File: src/rtl/point_source_arbiter.sv
// Round-robin source arbiter that feeds the point cloud assembler one 4-point group at a time.
// Groups that end early, or whose source stalls too long, are finished with zero pad points.
module point_source_arbiter #(
    parameter int N_SRC   = 4,
    parameter int TIMEOUT = 16
) (
    input  logic                       clk,
    input  logic                       reset,
    input  logic [N_SRC-1:0]           src_valid,
    input  logic [N_SRC*128-1:0]       src_data,
    input  logic [N_SRC-1:0]           src_last,
    output logic [N_SRC-1:0]           src_ready,
    input  logic                       asm_busy,
    output logic [31:0]                pt_x,
    output logic [31:0]                pt_y,
    output logic [31:0]                pt_z,
    output logic [7:0]                 pt_R,
    output logic [7:0]                 pt_G,
    output logic [7:0]                 pt_B,
    output logic [7:0]                 pt_intensity,
    output logic                       pt_valid,
    output logic                       pt_pad,
    output logic [$clog2(N_SRC)-1:0]   grp_src,
    output logic                       grp_done,
    output logic [15:0]                pad_count
);

    localparam int          OW        = $clog2(N_SRC);
    localparam logic [OW:0] N_C       = (OW+1)'(N_SRC);
    localparam logic [7:0]  TIMEOUT_C = 8'(TIMEOUT);

    typedef enum logic [1:0] {S_IDLE, S_STREAM, S_PAD} state_e;

    state_e          state_q, state_d;
    logic [OW-1:0]   owner_q, owner_d;
    logic [OW-1:0]   last_owner_q, last_owner_d;
    logic [1:0]      slot_cnt_q, slot_cnt_d;
    logic [7:0]      idle_cnt_q, idle_cnt_d;
    logic [15:0]     pad_count_q, pad_count_d;
    logic [127:0]    pt_data_q, pt_data_d;
    logic            pt_valid_q, pt_valid_d;
    logic            pt_pad_q, pt_pad_d;
    logic            grp_done_q, grp_done_d;

    logic            sel_valid;
    logic            sel_last;
    logic [127:0]    sel_data;
    logic            any_req;
    logic [OW-1:0]   grant_idx;
    logic [OW:0]     arb_cand;
    logic            accept;
    logic            stall_tick;
    logic            issue_pad;
    logic [7:0]      idle_inc;
    logic            timeout_hit;

    // Owner's channel, picked by comparison so no variable part-select is needed.
    always_comb begin
        sel_valid = 1'b0;
        sel_last  = 1'b0;
        sel_data  = '0;
        for (int i = 0; i < N_SRC; i++) begin
            if (owner_q == OW'(i)) begin
                sel_valid = src_valid[i];
                sel_last  = src_last[i];
                sel_data  = src_data[128*i +: 128];
            end
        end
    end

    // Scan from farthest to nearest so the source right after last_owner wins.
    always_comb begin
        any_req   = 1'b0;
        grant_idx = '0;
        arb_cand  = '0;
        for (int k = N_SRC; k >= 1; k--) begin
            arb_cand = {1'b0, last_owner_q} + (OW+1)'(k);
            if (arb_cand >= N_C) arb_cand = arb_cand - N_C;
            if (src_valid[arb_cand[OW-1:0]]) begin
                any_req   = 1'b1;
                grant_idx = arb_cand[OW-1:0];
            end
        end
    end

    // FSM output process: handshake and issue strobes.
    always_comb begin
        src_ready = '0;
        for (int i = 0; i < N_SRC; i++) begin
            src_ready[i] = (state_q == S_STREAM) && (owner_q == OW'(i)) && !asm_busy;
        end
        accept      = (state_q == S_STREAM) && sel_valid && !asm_busy;
        stall_tick  = (state_q == S_STREAM) && !sel_valid && !asm_busy;
        issue_pad   = (state_q == S_PAD) && !asm_busy;
        idle_inc    = idle_cnt_q + 8'd1;
        timeout_hit = stall_tick && (idle_inc == TIMEOUT_C);
    end

    // NOTE: every signal written here gets a default first, so no path leaves it unassigned and no latch is inferred.
    always_comb begin
        state_d      = state_q;
        owner_d      = owner_q;
        last_owner_d = last_owner_q;
        slot_cnt_d   = slot_cnt_q;
        idle_cnt_d   = idle_cnt_q;
        pad_count_d  = pad_count_q;
        pt_data_d    = pt_data_q;
        pt_valid_d   = 1'b0;
        pt_pad_d     = 1'b0;
        grp_done_d   = 1'b0;

        unique case (state_q)
            S_IDLE: begin
                if (any_req && !asm_busy) begin
                    owner_d    = grant_idx;
                    slot_cnt_d = 2'd0;
                    idle_cnt_d = 8'd0;
                    state_d    = S_STREAM;
                end
            end
            S_STREAM: begin
                if (accept) begin
                    pt_data_d  = sel_data;
                    pt_valid_d = 1'b1;
                    slot_cnt_d = slot_cnt_q + 2'd1;
                    idle_cnt_d = 8'd0;
                    if (slot_cnt_q == 2'd3) begin
                        grp_done_d   = 1'b1;
                        last_owner_d = owner_q;
                        state_d      = S_IDLE;
                    end else if (sel_last) begin
                        state_d = S_PAD;
                    end
                end else if (stall_tick) begin
                    idle_cnt_d = idle_inc;
                    if (timeout_hit) begin
                        if (slot_cnt_q != 2'd0) begin
                            state_d = S_PAD;
                        end else begin
                            last_owner_d = owner_q;
                            state_d      = S_IDLE;
                        end
                    end
                end
            end
            S_PAD: begin
                if (issue_pad) begin
                    pt_data_d  = '0;
                    pt_valid_d = 1'b1;
                    pt_pad_d   = 1'b1;
                    slot_cnt_d = slot_cnt_q + 2'd1;
                    if (pad_count_q != 16'hFFFF) pad_count_d = pad_count_q + 16'd1;
                    if (slot_cnt_q == 2'd3) begin
                        grp_done_d   = 1'b1;
                        last_owner_d = owner_q;
                        state_d      = S_IDLE;
                    end
                end
            end
            default: state_d = S_IDLE;
        endcase
    end

    // NOTE: sequential state uses non-blocking assignments so every register samples pre-edge values.
    always_ff @(posedge clk or negedge reset) begin
        if (!reset) begin
            state_q      <= S_IDLE;
            owner_q      <= '0;
            last_owner_q <= OW'(N_SRC - 1);
            slot_cnt_q   <= 2'd0;
            idle_cnt_q   <= 8'd0;
            pad_count_q  <= 16'd0;
            pt_data_q    <= '0;
            pt_valid_q   <= 1'b0;
            pt_pad_q     <= 1'b0;
            grp_done_q   <= 1'b0;
        end else begin
            state_q      <= state_d;
            owner_q      <= owner_d;
            last_owner_q <= last_owner_d;
            slot_cnt_q   <= slot_cnt_d;
            idle_cnt_q   <= idle_cnt_d;
            pad_count_q  <= pad_count_d;
            pt_data_q    <= pt_data_d;
            pt_valid_q   <= pt_valid_d;
            pt_pad_q     <= pt_pad_d;
            grp_done_q   <= grp_done_d;
        end
    end

    assign pt_x         = pt_data_q[127:96];
    assign pt_y         = pt_data_q[95:64];
    assign pt_z         = pt_data_q[63:32];
    assign pt_R         = pt_data_q[31:24];
    assign pt_G         = pt_data_q[23:16];
    assign pt_B         = pt_data_q[15:8];
    assign pt_intensity = pt_data_q[7:0];
    assign pt_valid     = pt_valid_q;
    assign pt_pad       = pt_pad_q;
    assign grp_done     = grp_done_q;
    assign grp_src      = owner_q;
    assign pad_count    = pad_count_q;

endmodule

File: config.mk
export PLATFORM = asap7
export DESIGN_NAME = point_source_arbiter
export DESIGN_NICKNAME = d
export VERILOG_FILES = /design/src/rtl/point_source_arbiter.sv
export SDC_FILE = /design/constraint.sdc
export NUM_CORES = 1
export LEC_CHECK = 0
export BUFFER_PORTS_ARGS = -buffer_cell BUFx2_ASAP7_75t_R
export CORE_AREA = 1 1 22.4 22.6
export CORNER = WC
export CTS_CLUSTER_DIAMETER = 50
export DETAILED_ROUTE_END_ITERATION = 16
export DIE_AREA = 0 0 23.4 23.6
export PLACE_DENSITY = 0.78
export SLEW_MARGIN = 25
export SYNTH_ARGS = -nofsm -noshare
export SYNTH_HDL_FRONTEND = slang
export SYNTH_SLANG_ARGS = --single-unit
File: constraint.sdc
# times in ps, capacitances in fF
create_clock -name clk -period 530 [get_ports clk]
set_input_delay 26.5 -clock clk [delete_from_list [all_inputs] [get_ports clk]]
set_output_delay 26.5 -clock clk [all_outputs]
set_load 1 [all_outputs]
# Yosys cells after proc, flatten, opt, wreduce, memory -nomap -nowiden
# Cells that the tools add are included.
# classes
addsub	11
multipliers	0
div_mod_pow	0
order_cmp	8
eq_ne	16
shift	0
mux	68
bitwise	0
n_reduce_logical	30
# ops
cell	n
$mux W128	6
$pmux W128 S2	1
$mux W2	26
$mux W8	3
$mux W1	22
$add A16 B1 Y16 const B	1
$ne A16 B16 Y1 const B	1
$pmux W8 S2	1
$logic_and A1 B1 Y1	15
$ge A3 B3 Y1 const B	4
$lt A2 B3 Y1 const B	4
$pmux W2 S3	2
$ne A3 B3 Y1 const B	3
$reduce_and A3 Y1	3
$add A8 B1 Y8 const B	1
$bmux W1 S2	4
$eq A2 B2 Y1 const B	4
$eq A8 B5 Y1 const B	1
$sub A2 B1 Y2 const B	4
$add A2 B2 Y3 const B	2
$ne A2 B2 Y1 const B	3
$reduce_and A6 Y1	1
$reduce_bool A2 Y1	3
$reduce_and A5 Y1	1
other kinds (13)	17
# word_totals
register_bits	163
latch_bits	0
ramBits	0
mem_bits_ro	0
input_bits	523
out_inout_bits	153
wordCells	143
n_memories	0

# Longest topological paths before layout
# Gate-level depths: netlist of run 1.
# logic_depth
word_depth	13
ltp_mapped	8
mapped_depth_nobuf	6

# Worst setup path after synthesis of run 1
# OpenSTA, ideal clock, no wires.
# synth_timing
kind	register to register
startpoint	register pad_count_q[1] (netlist: pad_count[1])
endpoint	register pad_count_q[5] (netlist: pad_count[5])
setup_time_ps	32.4
arrival_time_ps	506.7
required_ps	497.6
path_slack_ps	-9.2
path_stages_with_launch	8
path_buffers	1
synth_period_minus_slack_ps	539.2
cell_sequence	DFFASRHQNx1 OR5x2 OR4x2 OR4x1 NAND2x2 OR3x1 OA211x2 BUFx6f
# synth_between
elab_chain_cells	2
elab_cells_between_ends	3
cone_classes	1 x add/sub; 1 x eq/ne; 1 x reduce/logical
# synth_rtl
item	line_no	source
from (decl)	39	logic [15:0] pad_count_q, pad_count_d;
from (signal assigned)	183	pad_count_q <= pad_count_d;
parallel branches: the longest is 2 deep, another holds $add A16 B1 Y16	-	
# Parallel ways; which one is timed is not known.
# A chain may end at the register's enable or synchronous reset.

# Worst setup path after layout of run 1
# layout_timing
startpoint	register owner_q[0] (netlist: grp_src[0])
endpoint	register pt_data_q[101]
# layout_between
elab_chain_cells	9
elab_cells_between_ends	18
cone_classes	4 x eq/ne; 10 x mux; 4 x reduce/logical
# layout_rtl
item	line_no	source
from (decl)	35	logic [OW-1:0] owner_q, owner_d;
from (signal assigned)	179	owner_q <= owner_d;
$logic_not A2 Y1	63	if (owner_q == OW'(i)) begin
$mux W1 (4 in series)	63	
$logic_and A1 B1 Y1 (2 in series)	92	accept = (state_q == S_STREAM) && sel_valid && !asm_busy;
$ne A2 B2 Y1 (no source line)	-	
$reduce_and A3 Y1 (no source line)	-	
to (signal assigned)	184	pt_data_q <= pt_data_d;
to (decl)	40	logic [127:0] pt_data_q, pt_data_d;
# Several ways; a longest one is shown, not always the timed one. The select of a mux whose other input is x is not followed.

==> results of run 1 <==
-- final cells by class --
type                            count  area share (%)
Clock inverter                      8           0.318
Sequential cell                   163            20.7
Tie cell                          163            2.39
Tap cell                          158            1.55
Clock buffer                       24            2.20
Timing Repair Buffer             1301            32.8
Multi-Input combinational cell   1048            35.6
Inverter                          294            4.36
-- cells in the mapped netlist (4+ instances only) --
| cell type | number |
|---|---|
| AND2x2 | 7 |
| AND3x1 | 9 |
| AO21x1 | 143 |
| AOI21x1 | 5 |
| BUFx2 | 134 |
| DFFASRHQNx1 | 163 |
| INVx1 | 294 |
| NAND2x1 | 139 |
| NOR2x1 | 5 |
| OA211x2 | 134 |
| OA21x2 | 14 |
| OAI21x1 | 269 |
| OR2x2 | 135 |
| OR3x1 | 142 |
| OR4x1 | 10 |
| OR4x2 | 4 |
| XNOR2x2 | 9 |
-- cells in the final DEF, fill, tap and decap left out, drive strengths merged, types with 3 or more instances in the layout --
cell / n
AO21: 143
OR3: 142
AND3: 9
INV: 301
OR4: 14
NAND2: 140
OAI21: 269
AND2: 8
TIEHI: 163
OA211: 134
NOR2: 5
OR2: 135
BUF: 1325
OA21: 14
OR5: 3
AOI21: 5
XNOR2: 9
DFFASRHQN: 163
-- power by group through the flow --
stage | registers, mW | clock network, mW | logic [mW]
4_1_cts | 0.475 | 0.340 | 1.54
3_5_place_dp | 0.479 | 0 | 1.35
5_1_grt | 0.482 | 0.350 | 1.68
3_3_place_gp | 0.476 | 0 | 1.33
2_1_floorplan | 0.467 | 0 | 1.06
6_report | 0.477 | 0.338 | 1.62
-- logic make-up after synthesis --
group | after synthesis | synth area share [%]
AOI/OAI and AO/OA | 576 | 33.2
other | 1 | 0.0229
DFF | 163 | 32.3
buffers and inverters | 430 | 12.0
xor gates and xnor gates | 10 | 0.840
and+or+nand+nor | 462 | 21.6
-- repair_timing --
action,CTS,global route
endpoints found under the hold margin,207,30
setup endpoints to repair,0,76
hold buffers,518,53
-- routing by layer --
metal  track usage, %  vias up
M3               30.2     2459
M5               7.07        6
M7                  0        -
M1                  -     7958
M6                  0        4
M2               31.7    11400
M4               5.96      560
-- flip-flops by register name (all words and copies together), names as in the netlist --
signal,flops
grp_done,1
grp_src,2
idle_cnt_q,8
last_owner_q,2
pad_count,16
pt_data_q,128
pt_pad,1
pt_valid,1
slot_cnt_q,2
state_q,2
-- stage by stage --
stage               cell area [um2]  worst slack, ps
CTS                             292             3.00
finish                          298            -13.5
global placement                247             20.8
floorplan                       198            -5.85
detailed placement              247             21.0
global route                    298            -16.3
-- final timing paths --
path,startpoint,end,cells after the start
setup / recovery,grp_src[0],pt_data_q[101],7
hold / removal,reset,pt_data_q[53],4
setup reg to reg,grp_src[0],pt_data_q[101],7
hold reg to reg,pad_count[12],pad_count[12],1
max in group asynchronous,reset,last_owner_q[0],4
min in group clk,src_data[421],pt_data_q[37],5
-- critical path: stages (launching register included) --
cell         delay, ps
DFFASRHQNx1        115
BUFx6f              77
BUFx5               96
OR2x2               60
OAI21x1             16
BUFx2               37
AO21x1              38
OAI21x1             21
==> impl_results.md, run 1 <==
* Status: finished with violations
* Violated checks: negative hold slack, negative setup slack
* CTS Buffer Depth at 2
* VDD IR max at 4.21 mV
* Fillers at 1927
* Lkg Pwr at about 3500 nW
* Root Buffer: BUFx8
* Layout Skew at just over 9 ps
* Worst Path Required at around 600 ps
* Slew Viols, Final at 0
* Total CTS buffers at 17
* Vias/cell at between 7 and 8
* Post-synth top area share at 32.3%
* Mapped Avg Cell Area at 0.116 um2
* Vias in the first global route at between 20000 and 25000
* Synthesized cell area at roughly 190 um2
* Non-Filler Instances at roughly 3200
* Die width at 23.4 um
* Async set-reset flop share out of synthesis at between 90% and 100%
* Crit path max fanout at 44
* Slew margin rel. at between 20% and 30%
* Share of cells above drive strength 1 at between 50% and 60%
* Pwr per Cell Area at 8170 mW/mm2
* M3 WL at roughly 3.6 mm
* Total track usage at roughly 15%
* Total power at about 2.4 mW
* Flop pwr share at 19.6%
* Worst Hold Class: input pin to asynchronous set/reset pin
* Largest net degree at the start of global routing at 81
* Final net count at about 3500
* Final worst setup slack at -13.5 ps
* Yosys cell types at 36
* Placed insts at approximately 2600
* Setup crit end kind: register
* Clock power share at roughly 14%
* WL final at approximately 7.5 mm
* Yosys warns at 1
* GRT Residual Overflow at 0
* M4 routed WL at 1.21 mm
* DP HPWL at about 4.9 mm
* Final setup fails at 12
* Slew @ Worst Pin at 236 ps
* First-pass GRT wire length at around 11 mm
* Rows at about 80
* Synth Instances at 1642
* Synth area leader: DFFASRHQNx1
* DRT iter0 DRCs at ~420
* DR WL/cell at about 2.4 um
* Footprint of the multi-input gates at about 110 um2
* Reg2reg setup slack at -13 ps
* Top cells by area, synth: DFFASRHQNx1 32%, OAI21x1 16%, OA211x2 8.2%
* Worst skew pair latency at between 100 and 150 ps
* Final ANT Viol Nets at 0
* Critical Path Source Type: register
* Floorplan core area at approximately 450 um2
* RSZ-0062 raised after global routing: true
* Clock H-tree levels at 4
* Area Overhead vs Synth at 56.1%
* Combinational power share at roughly two thirds
* Seq cells post-synth at between 150 and 200
* Aggregate negative setup slack at -111 ps
* Crit Path Category: register to register
* Sw Ratio at about two fifths
* Drt pass-1 iters at 4
* Final Core Density at 65.5%
* Final min period at about 540 ps
* Switch Pwr at 999 uW
* Clock transition at path regs at about 20 ps
* MaxCap Viol Count at 0
* Internal power at between 1 and 1.5 mW
* Clk sink count at roughly 160
* Hold_ws at -2.37 ps
* Die H at roughly 24 um
* Vias at between 20000 and 25000
* Gp weighted congestion at 0.620
* Ant. Diodes at 0
* Fmax at between 1500 and 2000 MHz
* Crit share post-route at 103%
* Post-synth top flop: DFFASRHQNx1
* Seq/Total Area, Yosys at around a third
* Initial Util at roughly two fifths
* WP data arrival at 619 ps
* Top routing layer in use: M7
* FF/Latch Area at around 62 um2
* M2 wire length at 2.09 mm
* Hold violation total from the final report at 4
* DRC viols at 0
* Post-CTS setup buffers at 0
* Die ar. at 552 um2
* I/O pins at 676
* Port Buf Inserts at between 600 and 700
* CTS tree: built
Power figures use the tool's default switching activity.
==> inputs of run 2 (changes only) <==
- CORE_AREA: 1 1 22.4 22.6 -> 1 1 21.9 22.1
- DIE_AREA: 0 0 23.4 23.6 -> 0 0 22.9 23.1
- MAX_ROUTING_LAYER: default -> M5
- clock period: 530 -> 580 ps (I/O delays scaled with it)
==> run 2 against run 1 <==
  * The flow now finishes without violations
  * Fmax fell by 6.2%
  * Wire length fell by 1.1%
  * Clock skew fell by 1.0 ps
==> impl_results.md, run 2 (synthesis results as in run 1) <==
* Status: complete, no violations
* Critical path cell sequence: BUFx5, BUFx6f, OR2x2, OAI21x1, BUFx2, AO21x1, BUFx2, OAI21x1
* M4 routed WL at 1.24 mm (+2.0%)
* Share of cells above drive strength 1 at 56.4% (+1.4 points)
* Vias/cell at 6.95 (-2.0%)
* Slew Viols, Final at 0 (unchanged)
* Pwr per Cell Area at 7490 mW/mm2 (-8.3%)
* Footprint of the multi-input gates at 106 um2 (unchanged)
* Hold_ws at 8.79 ps (+11.2 ps)
* Worst R2R Start: grp_src[0]
* Fmax at 1730 MHz (-6.2%)
* MaxCap Viol Count at 0 (unchanged)
* Max FFs per register at 128 (unchanged)
* DP HPWL at 4.79 mm (-3.0%)
* Area after DPL at 246 um2 (-0.32%)
* Hold violation total from the final report at 0 (-4)
* CTS tree: built
* Worst Hold Class: input pin to register
* Slew @ Worst Pin at 250 ps (+13.6 ps)
* Crit path to: pt_data_q[114]
* Crit share post-route at 99.9% (-2.6 points)
* Vias in the first global route at 20000 (-2.3%)
* Die ar. at 529 um2 (-4.2%)
* Highest-delay cell along the critical path: DFFASRHQNx1
* Top routing layer in use: M5
* Largest Register: pt_data_q
* Total CTS buffers at 17 (unchanged)
* Clock power share at 10.1% (-3.8 points)
* Combinational power share at 70.5% (+4.0 points)
* Crit path from: grp_src[0]
* Post-CTS setup buffers at 0 (unchanged)
* M3 WL at 3.56 mm (about the same)
* Vias at 22600 (+0.86%)
* Drt pass-1 iters at 4 (unchanged)
* WL final at 7.41 mm (-1.1%)
* Largest net degree at the start of global routing at 87 (+7.4%)
* Gp weighted congestion at 0.675 (+8.9%)
* Cell area after layout at 302 um2 (+1.1%)
* M2 wire length at 2.13 mm (+1.9%)
* Reg2reg setup slack at 0.3 ps (+14 ps)
* Total track usage at 19.8% (+4.6 points)
* Crit path max fanout at 54 (+23%)
* DR WL/cell at 2.28 um (-4.0%)
* Root Buffer: BUFx4
* VDD IR max at 3.71 mV (-12%)
* Floorplan core area at 433 um2 (-4.8%)
* GRT Residual Overflow at 0 (unchanged)
* Fillers at 1734 (-10%)
* Final ANT Viol Nets at 0 (unchanged)
* Area Overhead vs Synth at 57.9%
* Final setup fails at 0 (-12)
* DRC viols at 0 (unchanged)
* Worst Path Required at 671 ps (+66 ps)
* Initial Util at 44.1% (+2.1 points)
* Worst path max stage delay at 121 ps (+6 ps)
* Clock transition at path regs at 26 ps (+6 ps)
* First-pass GRT wire length at 10.4 mm (-4.1%)
* WP data arrival at 671 ps (+52 ps)
* Flop pwr share at 19.4% (-0.2 points)
* RR Endpoint: pt_data_q[114]
* Critical Path Source Type: register
* Internal power at 1.32 mW (-8.0%)
* Sw Ratio at 41.5% (+0.45 points)
* Clk sink count at 163 (unchanged)
* Most common cell after layout, fill and taps aside: BUFx2
* Worst skew pair latency at 131 ps (+16 ps)
* CTS Buffer Depth at 2 (unchanged)
* Layout Skew at 8.31 ps (-0.996 ps)
* R2R depth at 8 (+1)
* Setup crit end kind: register
* Port Buf Inserts at 675 (unchanged)
* DRT iter0 DRCs at 604 (+45%)
* Most frequent cells in the layout: 1369 x BUFx2, 291 x INVx1, 269 x OAI21x1
* FF/Latch Area at 61.8 um2 (unchanged)
* Lkg Pwr at 3520 nW (+1.0%)
* I/O pins at 676 (unchanged)
* Switch Pwr at 937 uW (-6.2%)
* Crit Path Category: register to register
* Clock H-tree levels at 4 (unchanged)
* Final min period at 580 ps (+36.2 ps)
* Final net count at 3608 (+2.8%)
* Ant. Diodes at 0 (unchanged)
* Slew margin rel. at 22.0% (-4.3 points)
* Rows at 77 (-2.5%)
* Die width at 22.9 um (-2.1%)
* Die H at 23.1 um (-2.1%)
run 2: worst min-delay path by stage:
stage,from,endpoint,slack [ps],cells past startpoint
after global routing,src_data[291],pt_data_q[35],0.5,6
final,src_data[291],pt_data_q[35],9,6
after floorplan,reset,last_owner_q[0],-14,0
after detailed placement,reset,pt_data_q[25],54,1
after global placement,reset,pad_count[15],55,1
after CTS,src_data[64],pt_data_q[64],-45,4
run 2: per-layer routing:
metal / vias up / GRT usage (%)
M2: 11500 / 31.5
M6: 0 / -
M5: 0 / 5.76
M3: 2469 / 30.5
M4: 492 / 6.87
M7: - / -
M1: 8152 / -
run 2: stage by stage:
| step | setup slack [ps] | util (%) | total power, mW | setup TNS (ps) | std cells |
|---|---|---|---|---|---|
| 2_1_floorplan | 40.8 | - | 1.40 | 0 | 1804 |
| 3_3_place_gp | 49.2 | 56.8 | 1.64 | 0 | 2538 |
| 3_5_place_dp | 43.5 | 56.8 | 1.66 | 0 | 2538 |
| 4_1_cts | 3.26 | 66.7 | 2.15 | 0 | 3088 |
| 5_1_grt | -4.27 | 69.6 | 2.33 | -18.2 | 3252 |
| 6_report | 0.312 | 69.6 | 2.26 | 0 | 3252 |
run 2: worst max-delay path: cells and delay by family (launching register included):
kind,cells,cell delay [ps]
buf+inv,4,245
flops,1,121
compound gates,3,67
simple gates,1,60
run 2: timing repair:
action | 4_1_cts | 5_1_grt
hold buffers | 518 | 164
endpoints found under the hold margin | 191 | 61
endpoints found under the setup margin | 0 | 76
run 2: power groups by stage:
stage	Clock [mW]	Sequential, mW	Combinational [mW]
2_1_floorplan	0	0.427	0.970
3_3_place_gp	0	0.439	1.21
3_5_place_dp	0	0.440	1.22
4_1_cts	0.230	0.436	1.48
5_1_grt	0.238	0.444	1.65
6_report	0.228	0.438	1.59
run 2: final cells by class:
class / count / area share [%]
Sequential cell: 163 / 20.5
Tie cell: 163 / 2.36
Inverter: 294 / 4.31
Multi-Input combinational cell: 1048 / 35.2
Clock buffer: 20 / 1.28
Clock inverter: 12 / 0.459
Timing Repair Buffer: 1398 / 34.4
Tap cell: 154 / 1.49
